**src/rtl/tm_lif_scheduler.sv**
```systemverilog
// Round-robin sequencer for a time-multiplexed leaky-integrate-and-fire array.
// One shared update datapath walks all slots per step and publishes the spike vector.
module tm_lif_scheduler #(
    parameter int N_NEURONS  = 8,
    parameter int W          = 8,
    parameter int TH_RESET   = 127,
    parameter int LEAK_SHIFT = 1
) (
    input  logic                          clk,
    input  logic                          rst,
    input  logic                          step_start,
    output logic                          busy,
    input  logic                          cfg_we,
    input  logic [$clog2(N_NEURONS)-1:0]  cfg_addr,
    input  logic [W-1:0]                  cfg_data,
    output logic                          cfg_ready,
    output logic                          cur_req,
    output logic [$clog2(N_NEURONS)-1:0]  cur_idx,
    input  logic                          cur_valid,
    input  logic [W-1:0]                  cur_data,
    output logic [N_NEURONS-1:0]          spikes,
    output logic                          spike_valid,
    input  logic [$clog2(N_NEURONS)-1:0]  dbg_addr,
    output logic [W-1:0]                  dbg_state
);
    localparam int AW = $clog2(N_NEURONS);
    localparam logic [AW:0]   NSLOTS = (AW+1)'(N_NEURONS);
    localparam logic [AW-1:0] LAST   = AW'(N_NEURONS - 1);

    typedef enum logic [1:0] {S_IDLE, S_FETCH, S_UPDATE, S_DONE} fsm_t;

    fsm_t                 r_fsm;
    logic [W-1:0]         r_mem [N_NEURONS];
    logic [W-1:0]         r_th  [N_NEURONS];
    logic [AW-1:0]        r_idx;
    logic [W-1:0]         r_cur;
    logic [N_NEURONS-1:0] r_acc;
    logic [N_NEURONS-1:0] r_spikes;
    logic                 r_spike_valid;
    logic                 r_busy;
    logic                 r_cur_req;

    logic [W-1:0]         w_leak;
    logic [W:0]           w_sum;
    logic [W-1:0]         w_sat;
    logic                 w_spk;
    logic [N_NEURONS-1:0] w_acc_next;
    logic                 w_cfg_hit;

    // Sum is one bit wider than the state so overflow can be clamped to all-ones.
    always_comb begin
        w_leak     = r_mem[r_idx] >> LEAK_SHIFT;
        w_sum      = {1'b0, r_cur} + {1'b0, w_leak};
        w_sat      = w_sum[W] ? '1 : w_sum[W-1:0];
        w_spk      = (w_sat >= r_th[r_idx]);
        w_acc_next = r_acc;
        w_acc_next[r_idx] = w_spk;
        w_cfg_hit  = cfg_we && ({1'b0, cfg_addr} < NSLOTS);
    end

    always_ff @(posedge clk) begin
        if (rst) begin
            r_fsm         <= S_IDLE;
            r_idx         <= '0;
            r_cur         <= '0;
            r_acc         <= '0;
            r_spikes      <= '0;
            r_spike_valid <= 1'b0;
            r_busy        <= 1'b0;
            r_cur_req     <= 1'b0;
            for (int unsigned i = 0; i < N_NEURONS; i++) begin
                r_mem[i] <= '0;
                r_th[i]  <= W'(TH_RESET);
            end
        end else begin
            r_spike_valid <= 1'b0;
            case (r_fsm)
                S_IDLE: begin
                    if (w_cfg_hit)
                        r_th[cfg_addr] <= cfg_data;
                    if (step_start) begin
                        r_idx     <= '0;
                        r_busy    <= 1'b1;
                        r_cur_req <= 1'b1;
                        r_fsm     <= S_FETCH;
                    end
                end
                S_FETCH: begin
                    if (cur_valid) begin
                        r_cur     <= cur_data;
                        r_cur_req <= 1'b0;
                        r_fsm     <= S_UPDATE;
                    end
                end
                S_UPDATE: begin
                    r_mem[r_idx] <= w_spk ? '0 : w_sat;
                    r_acc        <= w_acc_next;
                    if (r_idx == LAST) begin
                        r_spikes      <= w_acc_next;
                        r_spike_valid <= 1'b1;
                        r_fsm         <= S_DONE;
                    end else begin
                        r_idx     <= r_idx + 1'b1;
                        r_cur_req <= 1'b1;
                        r_fsm     <= S_FETCH;
                    end
                end
                S_DONE: begin
                    r_busy <= 1'b0;
                    r_fsm  <= S_IDLE;
                end
                default: r_fsm <= S_IDLE;
            endcase
        end
    end

    assign busy        = r_busy;
    assign cfg_ready   = ~r_busy;
    assign cur_req     = r_cur_req;
    assign cur_idx     = r_idx;
    assign spikes      = r_spikes;
    assign spike_valid = r_spike_valid;
    assign dbg_state   = r_mem[dbg_addr];

endmodule

```
**config.mk**
```make
export PLATFORM = asap7
export DESIGN_NAME = tm_lif_scheduler
export DESIGN_NICKNAME = d
export VERILOG_FILES = /design/src/rtl/tm_lif_scheduler.sv
export SDC_FILE = /design/constraint.sdc
export NUM_CORES = 1
export LEC_CHECK = 0
export ABC_AREA = 0
export BUFFER_PORTS_ARGS = -buffer_cell BUFx3_ASAP7_75t_R
export CORE_MARGIN = 1.2
export CORE_UTILIZATION = 30
export CORNER = TC
export CTS_CLUSTER_DIAMETER = 8
export DETAILED_ROUTE_END_ITERATION = 10
export PLACE_DENSITY_LB_ADDON = 0.25
export SYNTH_ARGS = -nofsm -noshare
export SYNTH_HDL_FRONTEND = slang
export SYNTH_SLANG_ARGS = --single-unit
```
**constraint.sdc**
```tcl
# times in ps, capacitances in fF
create_clock -name clk -period 790 [get_ports clk]
set_input_delay 197.5 -clock clk [delete_from_list [all_inputs] [get_ports clk]]
set_output_delay 197.5 -clock clk [all_outputs]
set_load 10 [all_outputs]
```
# --- After elaboration in Yosys (flattened, before gate mapping) ---
# Memories as Yosys holds them, arrays and structs flattened. A register that Yosys moved wholly into a read port is not among the register bits.
# Index checks and enable logic that the tools add are counted.
op_classes:
  n_bitwise: 2
  muxes: 37
  eq_ne: 7
  n_addsub: 2
  reduce_logical: 14
  order_cmp: 3
op_table:
  columns: ["op", "n"]
  rows:
  - ["$mux 8", 4]
  - ["$mux 3", 8]
  - ["$mux 1", 16]
  - ["$reduce_or 8->1", 2]
  - ["$add 8x7->9", 1]
  - ["$bwmux 8", 1]
  - ["$ge 8x8->1", 1]
  - ["$pmux 2 s4", 1]
  - ["$reduce_and 2->1", 4]
  - ["$mux 2", 3]
  - ["$ne 2x2->1 const B", 3]
  - ["$pmux 3 s2", 1]
  - ["$eq 2x2->1 const B", 2]
  - ["$lt 3x4->1 const B", 1]
  - ["$reduce_and 4->1", 1]
  - ["$reduce_bool 2->1", 2]
  - ["$add 3x1->3 const B", 1]
  - ["$demux 1 s3", 1]
  - ["$eq 3x3->1 const B", 1]
  - ["$ge 3x1->1 const B", 1]
  - ["$pmux 1 s3", 1]
  - ["$reduce_and 3->1", 1]
  - ["$reduce_bool 3->1", 1]
  - ["$eq 2x1->1 const B", 1]
  - ["other kinds (5)", 6]
totals:
  in_bits: 27
  elab_cells: 75
  ramBits: 128
  n_memories: 2
  ff_bits: 32
mem_list:
  columns: ["name", "depth", "word_bits", "rd", "rd_ports_with_merged_regs", "write_ports", "line_no", "source"]
  rows:
  - ["r_mem", 8, 8, 2, 1, 8, "33", "logic [W-1:0] r_mem [N_NEURONS];"]
  - ["r_th", 8, 8, 1, 1, 8, "34", "logic [W-1:0] r_th [N_NEURONS];"]

# --- Logic depth before layout (Yosys ltp) ---
# Gate-level depths: netlist of run 1.
depth:
  ltp_word: 6
  mapped_depth: 23

# --- Least setup slack after synthesis of run 1 ---
# No wires, ideal clock.
synth_path:
  path_type: "reg-to-reg"
  startpoint: "reg (tool-made name)"
  endpoint: "mem r_mem[7][0]"
  setup_ps: 20.3
  arrival_ps: 692.7
  synth_period_minus_slack_ps: 713.0
  stages_incl_launch_ff: 24
  required_ps: 769.7
  setup_slack_ps: 77.0
  cell_sequence: "DFFHQNx1 -> BUFx12f -> BUFx12f -> BUFx3 -> BUFx3 -> BUFx2 -> BUFx2 -> NAND2x1 -> OA211x2 -> OR3x1 -> NAND2x1 -> FAx1 -> INVx1 -> FAx1 -> AO22x1 -> AO31x2 -> OA211x2 -> AOI211x1 -> BUFx3 -> XOR2x2 -> OAI21x1 -> OA31x2 -> BUFx6f -> AO32x2"
synth_rtl:
  columns: ["element", "line_no"]
  rows:
  - ["to (decl)", "33"]

==> results.py, run 1 <==
metrics = {
    "routing": {
        "ant_nets": 0,
        "num_vias": 9903,
        "wirelength_mm": 3.362,
        "drc_errors": 0,
        "wl_per_cell_um": 2.635,
        "drt_iter0_drc": 313,
        "top_layer_used": "M5",
        "drt_pass1_iterations": 4,
        "m3_length_mm": 1.580,
        "m2_length_mm": 1.514,
        "vias_per_cell": 7.761,
        "route.m4.wl_um": 215,
    },
    "logic_synthesis": {
        "syn_inst": 1104,
        "synth.top_cell.area_share": 0.3555,
        "synth_nets": 1133,
        "synth.area.top_cells": "DFFHQNx1, OA211x2, OR3x1",
        "synth_xor_area_frac": 0.009875,
        "yosys.area_share.simple": 0.2414,
        "synth.distinct_cells": 42,
        "synth_comb_area_leader": "compound AO/OA/AOI/OAI gates",
        "synth_most_common_cell": "INVx1",
        "yosys_warnings": 1,
        "yosys-top-cells-count": "INVx1, DFFHQNx1, OR3x1",
        "synth_compound_gate_area_share": 0.2840,
        "synth-main-ff-cell": "DFFHQNx1",
        "ys_seq_area_frac": 0.3555,
        "ys_seq_elements": 162,
        "synth-async-reset-ratio": 0,
        "synth_area_um2": 132.9,
        "yosysTopAreaCell": "DFFHQNx1",
        "synth-adder-area-share": 0.004060,
        "syn_area_per_cell_um2": 0.1204,
    },
    "placement": {
        "post-place-ws_ps": 72.85,
        "gp_congestion": 0.5545,
        "port_buffers": 49,
        "hpwl_mm": 2.285,
    },
    "cts": {
        "postCtsSetupRepairBufs": 0,
        "clk_latency_ps": 92,
        "cts_buffers": 17,
        "clk_pin_slew_worst_paths_ps": 18,
        "root_buffer": "BUFx4",
        "htree_levels": 4,
        "postCtsHoldBufs": 0,
        "clock_tree.buffer_depth": 2,
        "cts_resized": 0,
        "cts_tree": "done",
        "cts_sinks": 162,
    },
    "power": {
        "leakage_nw": 145.2,
        "switching_share": 0.2518,
        "power.internal_w": 0.0004126,
        "power.density_mw_per_mm2": 3870,
        "power.share.sequential": 0.454,
        "pwr-share-clk": 0.443,
        "p_sw_w": 0.0001389,
        "vdd.ir_drop.worst_v": 0.001666,
        "pwr-share-comb": 0.102,
    },
    "layout": {
        "drive_gt1_frac": 0.3815,
        "diodes": 0,
        "area_growth_pct": 7.252,
        "nNetsFinal": 1139,
    },
    "floorplanning": {
        "die-area_um2": 549.7,
        "io_pins": 50,
        "dieWidth_um": 23.45,
        "initial_core_util": 0.3051,
        "dieHeight_um": 23.45,
        "core_um2": 435.6,
        "row_count": 77,
    },
    "status": {
        "outcome": "finished clean",
    },
    "timing": {
        "hold_viol": 0,
        "setup_viol": 0,
        "relSlewSlack": 0.2918,
        "period_share": 0.9045,
        "finalMaxSlewViolations": 0,
        "grt_setup_unrepaired": "false",
        "tightest_slew_ps": 226.6,
        "fin_crit_ps": 714.6,
        "setup_slack_ps": 75.42,
        "finClkSkew_ps": 10.37,
        "fmax_mhz": 1399,
        "tns_ps": 0,
    },
    "worst_hold_path": {
        "holdPathEnd": "spikes[7]$_SDFFE_PP0P_",
        "holdPathStages": 2,
        "min_from": "spikes[7]$_SDFFE_PP0P_",
        "min_path_type": "flop to flop",
    },
    "setup_path": {
        "critPathKind": "flop to flop",
        "cp_max_fo": 45,
        "worst_ep_required_time_ps": 864,
        "r2r-end": "r_mem[3][7]$_SDFFCE_PN0P_",
        "end_kind": "flop",
        "rrSetupSlack_ps": 75,
        "worstSetupStartpointType": "flop",
        "rr_worst_depth": 16,
        "crit_arrival_ps": 788,
    },
    "global_routing": {
        "grt_first_pass_wirelength_mm": 4.943,
        "gr-total-overflow": 0,
        "grt_pass1_vias": 8584,
        "grt_max_degree": 78,
        "track_usage": 0.07185,
    },
    "job": {
        "cap_viol_max_count": 0,
    },
}
placed cells by master (no fill, tap or decap), types with 8 or more instances in the layout:
cell,netlist,layout
NAND2x1,113,113
BUFx10,0,17
AO21x1,39,39
DFFHQNx1,162,161
AOI21x1,8,8
INVx1,164,163
AND3x1,18,18
BUFx3,4,62
AND2x2,65,65
NOR2x1,37,37
OA211x2,95,95
AO32x2,55,55
OA21x2,87,87
OR3x1,116,116
worst max-delay path, cell delays in order (launching register included):
cell      delay (ps)
DFFHQNx3          85
BUFx6f            47
NAND2x1           14
OA211x2           39
OR3x1             31
NAND2x1           20
FAx1              35
AND2x2            34
OR3x1             29
AO221x2           40
AOI221x1          67
NAND2x1           53
NAND2x1           28
OA21x2            26
OA31x2            45
BUFx3             55
AO32x2            41
stage by stage:
step | cells | power [W] | area [um^2] | util | hold WS [ps]
4_1_cts | 1276 | 0.0005545 | 142.5 | 0.3272 | 67.55
2_1_floorplan | 1104 | 0.0003051 | 132.9 | - | 64.19
6_report | 1276 | 0.0005516 | 142.5 | 0.3272 | 66.94
3_5_place_dp | 1245 | 0.0003157 | 136.2 | 0.3128 | 67.48
5_1_grt | 1276 | 0.0005644 | 142.5 | 0.3272 | 69.93
3_3_place_gp | 1245 | 0.0003157 | 136.2 | 0.3128 | 67.72
routing by layer:
layer  vias to the layer above  track usage
M2                        5648       0.1783
M1                        3810            -
M7                           -            0
M5                           0      0.01432
M4                          37      0.01912
M6                           0            0
M3                         408       0.1380
registers in the layout, summed over array words and instances (netlist names), named ones only:
signal       cells
cur_req          1
r_th            64
cur_idx          3
spikes           8
r_fsm            2
r_cur            8
r_mem           64
r_acc            7
spike_valid      1
busy             1
logic make-up (layout without fill, tap and decap cells):
logic type / after synthesis / count (layout)
and+or+nand+nor: 364 / 364
AOI/OAI and AO/OA: 326 / 326
buffers and inverters: 241 / 259
DFF: 162 / 162
xor gates and xnor gates: 8 / 8
adders and majority gates: 3 / 3
area by class of cell:
| type | count | area [um^2] |
|---|---|---|
| repair buffers | 63 | 5.570 |
| flip-flops and latches | 162 | 47.27 |
| well taps | 154 | 4.491 |
| inverters | 165 | 7.246 |
| clock inverters | 6 | 1.021 |
| clock buffers | 25 | 5.263 |
| multi-input cells | 701 | 71.66 |
| fillers | 2057 | 293.1 |
power groups by stage:
stage	Clock, W	Sequential (W)	Combinational (W)
after floorplan	0	0.000259	0.0000461
after global placement	0	0.000259	0.0000565
after detailed placement	0	0.000259	0.0000565
after CTS	0.000247	0.000251	0.0000567
after global routing	0.000255	0.000250	0.0000589
final	0.000245	0.000251	0.0000563
worst max-delay path by stage:
| stage | endpoint | slack, ps | depth (start not counted) |
|---|---|---|---|
| after global placement | r_mem[1][4]$_SDFFCE_PN0P_ | 83 | 16 |
| final | r_mem[3][7]$_SDFFCE_PN0P_ | 75 | 16 |
| after CTS | r_mem[4][3]$_SDFFCE_PN0P_ | 75 | 16 |
| after global routing | r_mem[3][7]$_SDFFCE_PN0P_ | 50 | 16 |
| after floorplan | r_mem[7][0]$_SDFFCE_PN0P_ | 77 | 23 |
| after detailed placement | r_mem[3][3]$_SDFFCE_PN0P_ | 73 | 16 |
Note: power is estimated with default switching activity, not from simulation.
==> run 2, diff against run 1 <==
--- a/config.mk
+++ b/config.mk
@@ -13,6 +13,7 @@
 export CTS_CLUSTER_DIAMETER = 8
 export DETAILED_ROUTE_END_ITERATION = 10
 export PLACE_DENSITY_LB_ADDON = 0.25
+export RECOVER_POWER = 50
 export SYNTH_ARGS = -nofsm -noshare
 export SYNTH_HDL_FRONTEND = slang
 export SYNTH_SLANG_ARGS = --single-unit
==> run 2 against run 1 <==
Fmax down 0.41%. Utilization barely moved. Global-route usage did not move. Combinational power about the same. Count of clock-buffer cells in the layout unchanged. Design area shrank 0.13%. Final cell count is the same. Critical path depth unchanged. Worst setup slack worse by 2.9 ps. Routed wire length grew 0.12%. Largest power group unchanged. Highest routed layer unchanged.
==> results.py, run 2 (same netlist as run 1, synthesis figures left out) <==
metrics = {
    "placement": {
        "port_buffers": 49,
        "dp.cells": 1245,
        "placed_cell_area_um2": 136.2,
        "hpwl_mm": 2.285,
        "gp_congestion": 0.5545,
    },
    "global_routing": {
        "grt_max_degree": 78,
        "use_m4": 0.01912,
        "gr-total-overflow": 0,
        "grt_busiest_layer": "M2",
        "grt_first_pass_wirelength_mm": 4.943,
        "use_m3": 0.1380,
        "grt_pass1_vias": 8584,
        "track_usage": 0.07185,
        "grt_use_m2": 0.1783,
    },
    "timing": {
        "setup_viol": 0,
        "tightest_slew_ps": 306.9,
        "fin_crit_ps": 717.5,
        "grt_setup_unrepaired": "false",
        "relSlewSlack": 0.04092,
        "hold_slack_ps": 66.93,
        "fmax_mhz": 1394,
        "hold_viol": 0,
        "tns_ps": 0,
        "finalMaxSlewViolations": 0,
        "finClkSkew_ps": 8.529,
        "period_share": 0.9083,
    },
    "layout": {
        "most-common-layout-cells": "INVx1, DFFHQNx1, OR3x1",
        "regArea_um2": 47.27,
        "largest_registers": "r_mem x64, r_th x64",
        "final_cells": 1276,
        "nNetsFinal": 1139,
        "area_growth_pct": 7.110,
        "diodes": 0,
        "drive_gt1_frac": 0.3806,
        "final_area_um2": 142.3,
        "nFillCells": 2059,
        "multi_input_area_um2": 71.66,
        "final_common_cell": "INVx1",
    },
    "floorplanning": {
        "dieWidth_um": 23.45,
        "dieHeight_um": 23.45,
        "initial_core_util": 0.3051,
        "io_pins": 50,
        "core_um2": 435.6,
        "row_count": 77,
        "die-area_um2": 549.7,
    },
    "routing": {
        "drc_errors": 0,
        "drt_iter0_drc": 313,
        "wirelength_mm": 3.366,
        "vias_per_cell": 7.783,
        "num_vias": 9931,
        "drt_pass1_iterations": 4,
        "ant_nets": 0,
        "wl_per_cell_um": 2.638,
    },
    "setup_path": {
        "worst_ep_required_time_ps": 863,
        "cp_cell_sequence": "BUFx6f -> NAND2x1 -> OA211x2 -> OR3x1 -> NAND2x1 -> FAx1 -> AND2x2 -> OR3x1 -> AO221x2 -> AOI221x1 -> NAND2x1 -> NAND2x1 -> OA21x2 -> OA31x2 -> BUFx3 -> AO32x2",
        "end_kind": "flop",
        "crit_family": "compound AO/OA/AOI/OAI gates",
        "critPathKind": "flop to flop",
        "path_buf_inv": 2,
        "worstSetupStartpointType": "flop",
        "crit_arrival_ps": 790,
        "crit_top_cell": "NAND2x1",
        "cp_slowest_stage_delay_ps": 85,
        "cp_max_fo": 45,
        "crit_slowest_cell": "DFFHQNx3",
    },
    "cts": {
        "postCtsHoldBufs": 0,
        "root_buffer": "BUFx4",
        "postCtsSetupRepairBufs": 0,
        "cts_tree": "done",
        "clk_latency_ps": 90,
        "cts_sinks": 162,
        "cts_resized": 0,
        "htree_levels": 4,
        "cts_buffers": 17,
        "clk_pin_slew_worst_paths_ps": 18,
        "clock_tree.buffer_depth": 2,
    },
    "power": {
        "power.density_mw_per_mm2": 3876,
        "switching_share": 0.2521,
        "p_sw_w": 0.0001391,
        "leakage_nw": 144.5,
        "pwr-share-comb": 0.102,
        "power_w": 0.0005517,
        "pwr-share-clk": 0.444,
        "power.internal_w": 0.0004124,
        "vdd.ir_drop.worst_v": 0.001663,
        "power.share.sequential": 0.454,
    },
    "job": {
        "cap_viol_max_count": 0,
    },
    "status": {
        "outcome": "finished clean",
    },
    "worst_hold_path": {
        "min_path_type": "flop to flop",
    },
}
## run 2: cell types whose count changed in the layout (fill, tap and decap cells not counted)
cell / delta
BUFx3: -12
INVx2: -1
INVx1: +1
BUFx2: +12
## run 2: worst paths after layout
check                    startpoint                        end  slack (ps)  cells past startpoint
max                            flop  r_mem[3][7]$_SDFFCE_PN0P_          72                     16
min          spikes[7]$_SDFFE_PP0P_     spikes[7]$_SDFFE_PP0P_          67                      2
max reg2reg                    flop  r_mem[3][7]$_SDFFCE_PN0P_          72                     16
min reg2reg  spikes[7]$_SDFFE_PP0P_     spikes[7]$_SDFFE_PP0P_          67                      2
## run 2: cell type report
cell class | instances | area share
clock buffer | 25 | 0.03698
clock inverter | 6 | 0.007171
sequential | 162 | 0.3321
inverter | 165 | 0.05081
timing repair buffer | 63 | 0.03790
tap | 154 | 0.03155
multi-input combinational | 701 | 0.5035
## run 2: power by group through the flow
stage	registers, W	clock network (W)	logic (W)
floorplan	0.000259	0	0.0000461
global placement	0.000259	0	0.0000565
detailed placement	0.000259	0	0.0000565
CTS	0.000251	0.000247	0.0000567
global route	0.000250	0.000255	0.0000588
finish	0.000251	0.000245	0.0000562
## run 2: tightest hold or removal path: stages (launching register included)
cell and delay (ps):
DFFHQNx1 53, AO21x1 20, AOI21x1 8
## run 2: through the flow
step | worst slack [ps] | utilization
global placement | 83.03 | 0.3128
finish | 72.48 | 0.3268
global route | 49.47 | 0.3268
detailed placement | 72.85 | 0.3128
CTS | 74.60 | 0.3272
floorplan | 76.95 | -
## run 2: per-layer routing
metal  wire (um)  up-vias
M2          1525     5681
M7             0        -
M1             -     3810
M5            53        0
M6             0        0
M4           204       44
M3          1582      396
==> run 3, diff against run 2 <==
--- a/config.mk
+++ b/config.mk
@@ -12,6 +12,7 @@
 export CORNER = TC
 export CTS_CLUSTER_DIAMETER = 8
 export DETAILED_ROUTE_END_ITERATION = 10
+export MAX_ROUTING_LAYER = M5
 export PLACE_DENSITY_LB_ADDON = 0.25
 export RECOVER_POWER = 50
 export SYNTH_ARGS = -nofsm -noshare
==> run 3 against run 2 <==
Hold slack gained 0.86 ps. Final cell count is essentially flat. Clock skew grew 0.78 ps. Flip-flop and latch count is the same. Die area is the same. First-iteration DRC count shrank 26%.
==> results.py, run 3 (same netlist as run 1, synthesis figures left out) <==
metrics = {
    "status": {
        "outcome": "finished clean",
    },
    "routing": {
        "m2_length_mm": 1.506,
        "route.m4.wl_um": 209,
        "drt_iter0_drc": 231,
        "wl_per_cell_um": 2.621,
        "drt_pass1_iterations": 4,
        "wirelength_mm": 3.347,
        "ant_nets": 0,
        "drc_errors": 0,
        "num_vias": 9788,
        "m3_length_mm": 1.573,
        "vias_per_cell": 7.665,
    },
    "layout": {
        "final_common_cell": "INVx1",
        "most-common-layout-cells": "INVx1, DFFHQNx1, OR3x1",
        "final_cells": 1277,
        "nNetsFinal": 1139,
        "diodes": 0,
        "drive_gt1_frac": 0.3811,
        "largest_registers": "r_mem x64, r_th x64",
        "fin_util": 0.3267,
        "area_growth_pct": 7.099,
    },
    "setup_path": {
        "rrSetupSlack_ps": 64,
        "worstSetupStartpointType": "flop",
        "rr_worst_depth": 16,
        "critPathKind": "flop to flop",
        "worst_ep_required_time_ps": 861,
        "r2r-end": "r_mem[2][7]$_SDFFCE_PN0P_",
        "cp_max_fo": 45,
        "crit_arrival_ps": 797,
        "end_kind": "flop",
    },
    "global_routing": {
        "track_usage": 0.09438,
        "grt_first_pass_wirelength_mm": 4.985,
        "grt_pass1_vias": 8598,
        "grt_max_degree": 78,
        "gr-total-overflow": 0,
    },
    "cts": {
        "postCtsSetupRepairBufs": 0,
        "root_buffer": "BUFx4",
        "cts_buffers": 17,
        "postCtsHoldBufs": 0,
        "cts_sinks": 162,
        "clk_pin_slew_worst_paths_ps": 18,
        "clock_tree.buffer_depth": 2,
        "cts_resized": 0,
        "cts_tree": "done",
        "clk_latency_ps": 90,
        "htree_levels": 4,
    },
    "timing": {
        "fmax_mhz": 1377,
        "setup_slack_ps": 63.89,
        "setup_viol": 0,
        "finClkSkew_ps": 9.313,
        "period_share": 0.9191,
        "relSlewSlack": 0.1346,
        "hold_viol": 0,
        "grt_setup_unrepaired": "false",
        "tns_ps": 0,
        "fin_crit_ps": 726.1,
        "finalMaxSlewViolations": 0,
        "hold_slack_ps": 67.78,
        "tightest_slew_ps": 276.9,
    },
    "placement": {
        "gp_congestion": 0.6247,
        "dp.cells": 1245,
        "hpwl_mm": 2.286,
        "port_buffers": 49,
        "post-place-ws_ps": 74.17,
    },
    "job": {
        "cap_viol_max_count": 0,
    },
    "floorplanning": {
        "dieWidth_um": 23.45,
        "dieHeight_um": 23.45,
        "die-area_um2": 549.7,
        "core_um2": 435.6,
        "initial_core_util": 0.3051,
        "row_count": 77,
        "io_pins": 50,
    },
    "power": {
        "leakage_nw": 144.0,
        "power.density_mw_per_mm2": 3818,
        "vdd.ir_drop.worst_v": 0.001884,
    },
    "worst_hold_path": {
        "holdPathEnd": "spikes[7]$_SDFFE_PP0P_",
        "min_from": "spikes[7]$_SDFFE_PP0P_",
        "holdPathStages": 2,
        "min_path_type": "flop to flop",
    },
}
[run 3: area by class of cell]
| cell class | count | area, um^2 |
|---|---|---|
| fillers | 2070 | 293.3 |
| multi-input cells | 701 | 71.66 |
| flip-flops and latches | 162 | 47.27 |
| inverters | 165 | 7.232 |
| repair buffers | 63 | 5.395 |
| clock buffers | 22 | 4.636 |
| well taps | 154 | 4.491 |
| clock inverters | 10 | 1.633 |
[run 3: how the worst max path moves through the flow]
stage	startpoint	endpoint	cells after the start
CTS	flop	r_mem[3][3]$_SDFFCE_PN0P_	16
detailed placement	flop	r_mem[3][3]$_SDFFCE_PN0P_	16
global route	flop	r_mem[2][3]$_SDFFCE_PN0P_	16
floorplan	flop	r_mem[7][0]$_SDFFCE_PN0P_	23
finish	flop	r_mem[2][7]$_SDFFCE_PN0P_	16
global placement	flop	r_mem[1][3]$_SDFFCE_PN0P_	16
[run 3: where the power goes]
group	total, W	internal, W	leakage (nW)	switching, W
clock network	0.000237	0.000130	8.20	0.000107
registers	0.000251	0.000248	35.3	0.00000280
logic	0.0000561	0.0000213	101	0.0000347
[run 3: worst max-delay path: stages, from the launching register on]
cell,delay (ps)
DFFHQNx3,86
BUFx6f,50
NAND2x1,14
OA211x2,39
OR3x1,32
NAND2x1,20
FAx1,35
OA21x2,35
OA31x2,26
AO221x2,43
AOI221x1,68
NAND2x1,53
NAND2x1,27
OA21x2,26
OA31x2,44
BUFx3,55
AO32x2,41
[run 3: routing by layer]
layer | vias to the layer above | track usage | part of all wire
M7 | - | - | 0
M6 | 0 | - | 0
M5 | 0 | 0.01454 | 0.017
M4 | 43 | 0.02038 | 0.062
M3 | 438 | 0.1372 | 0.47
M2 | 5496 | 0.1814 | 0.45
M1 | 3811 | - | -
[run 3: through the flow]
| stage | area (um^2) | power [W] |
|---|---|---|
| 2_1_floorplan | 132.9 | 0.0003051 |
| 3_3_place_gp | 136.2 | 0.0003157 |
| 3_5_place_dp | 136.2 | 0.0003158 |
| 4_1_cts | 142.5 | 0.0005467 |
| 5_1_grt | 142.3 | 0.0005570 |
| 6_report | 142.3 | 0.0005434 |
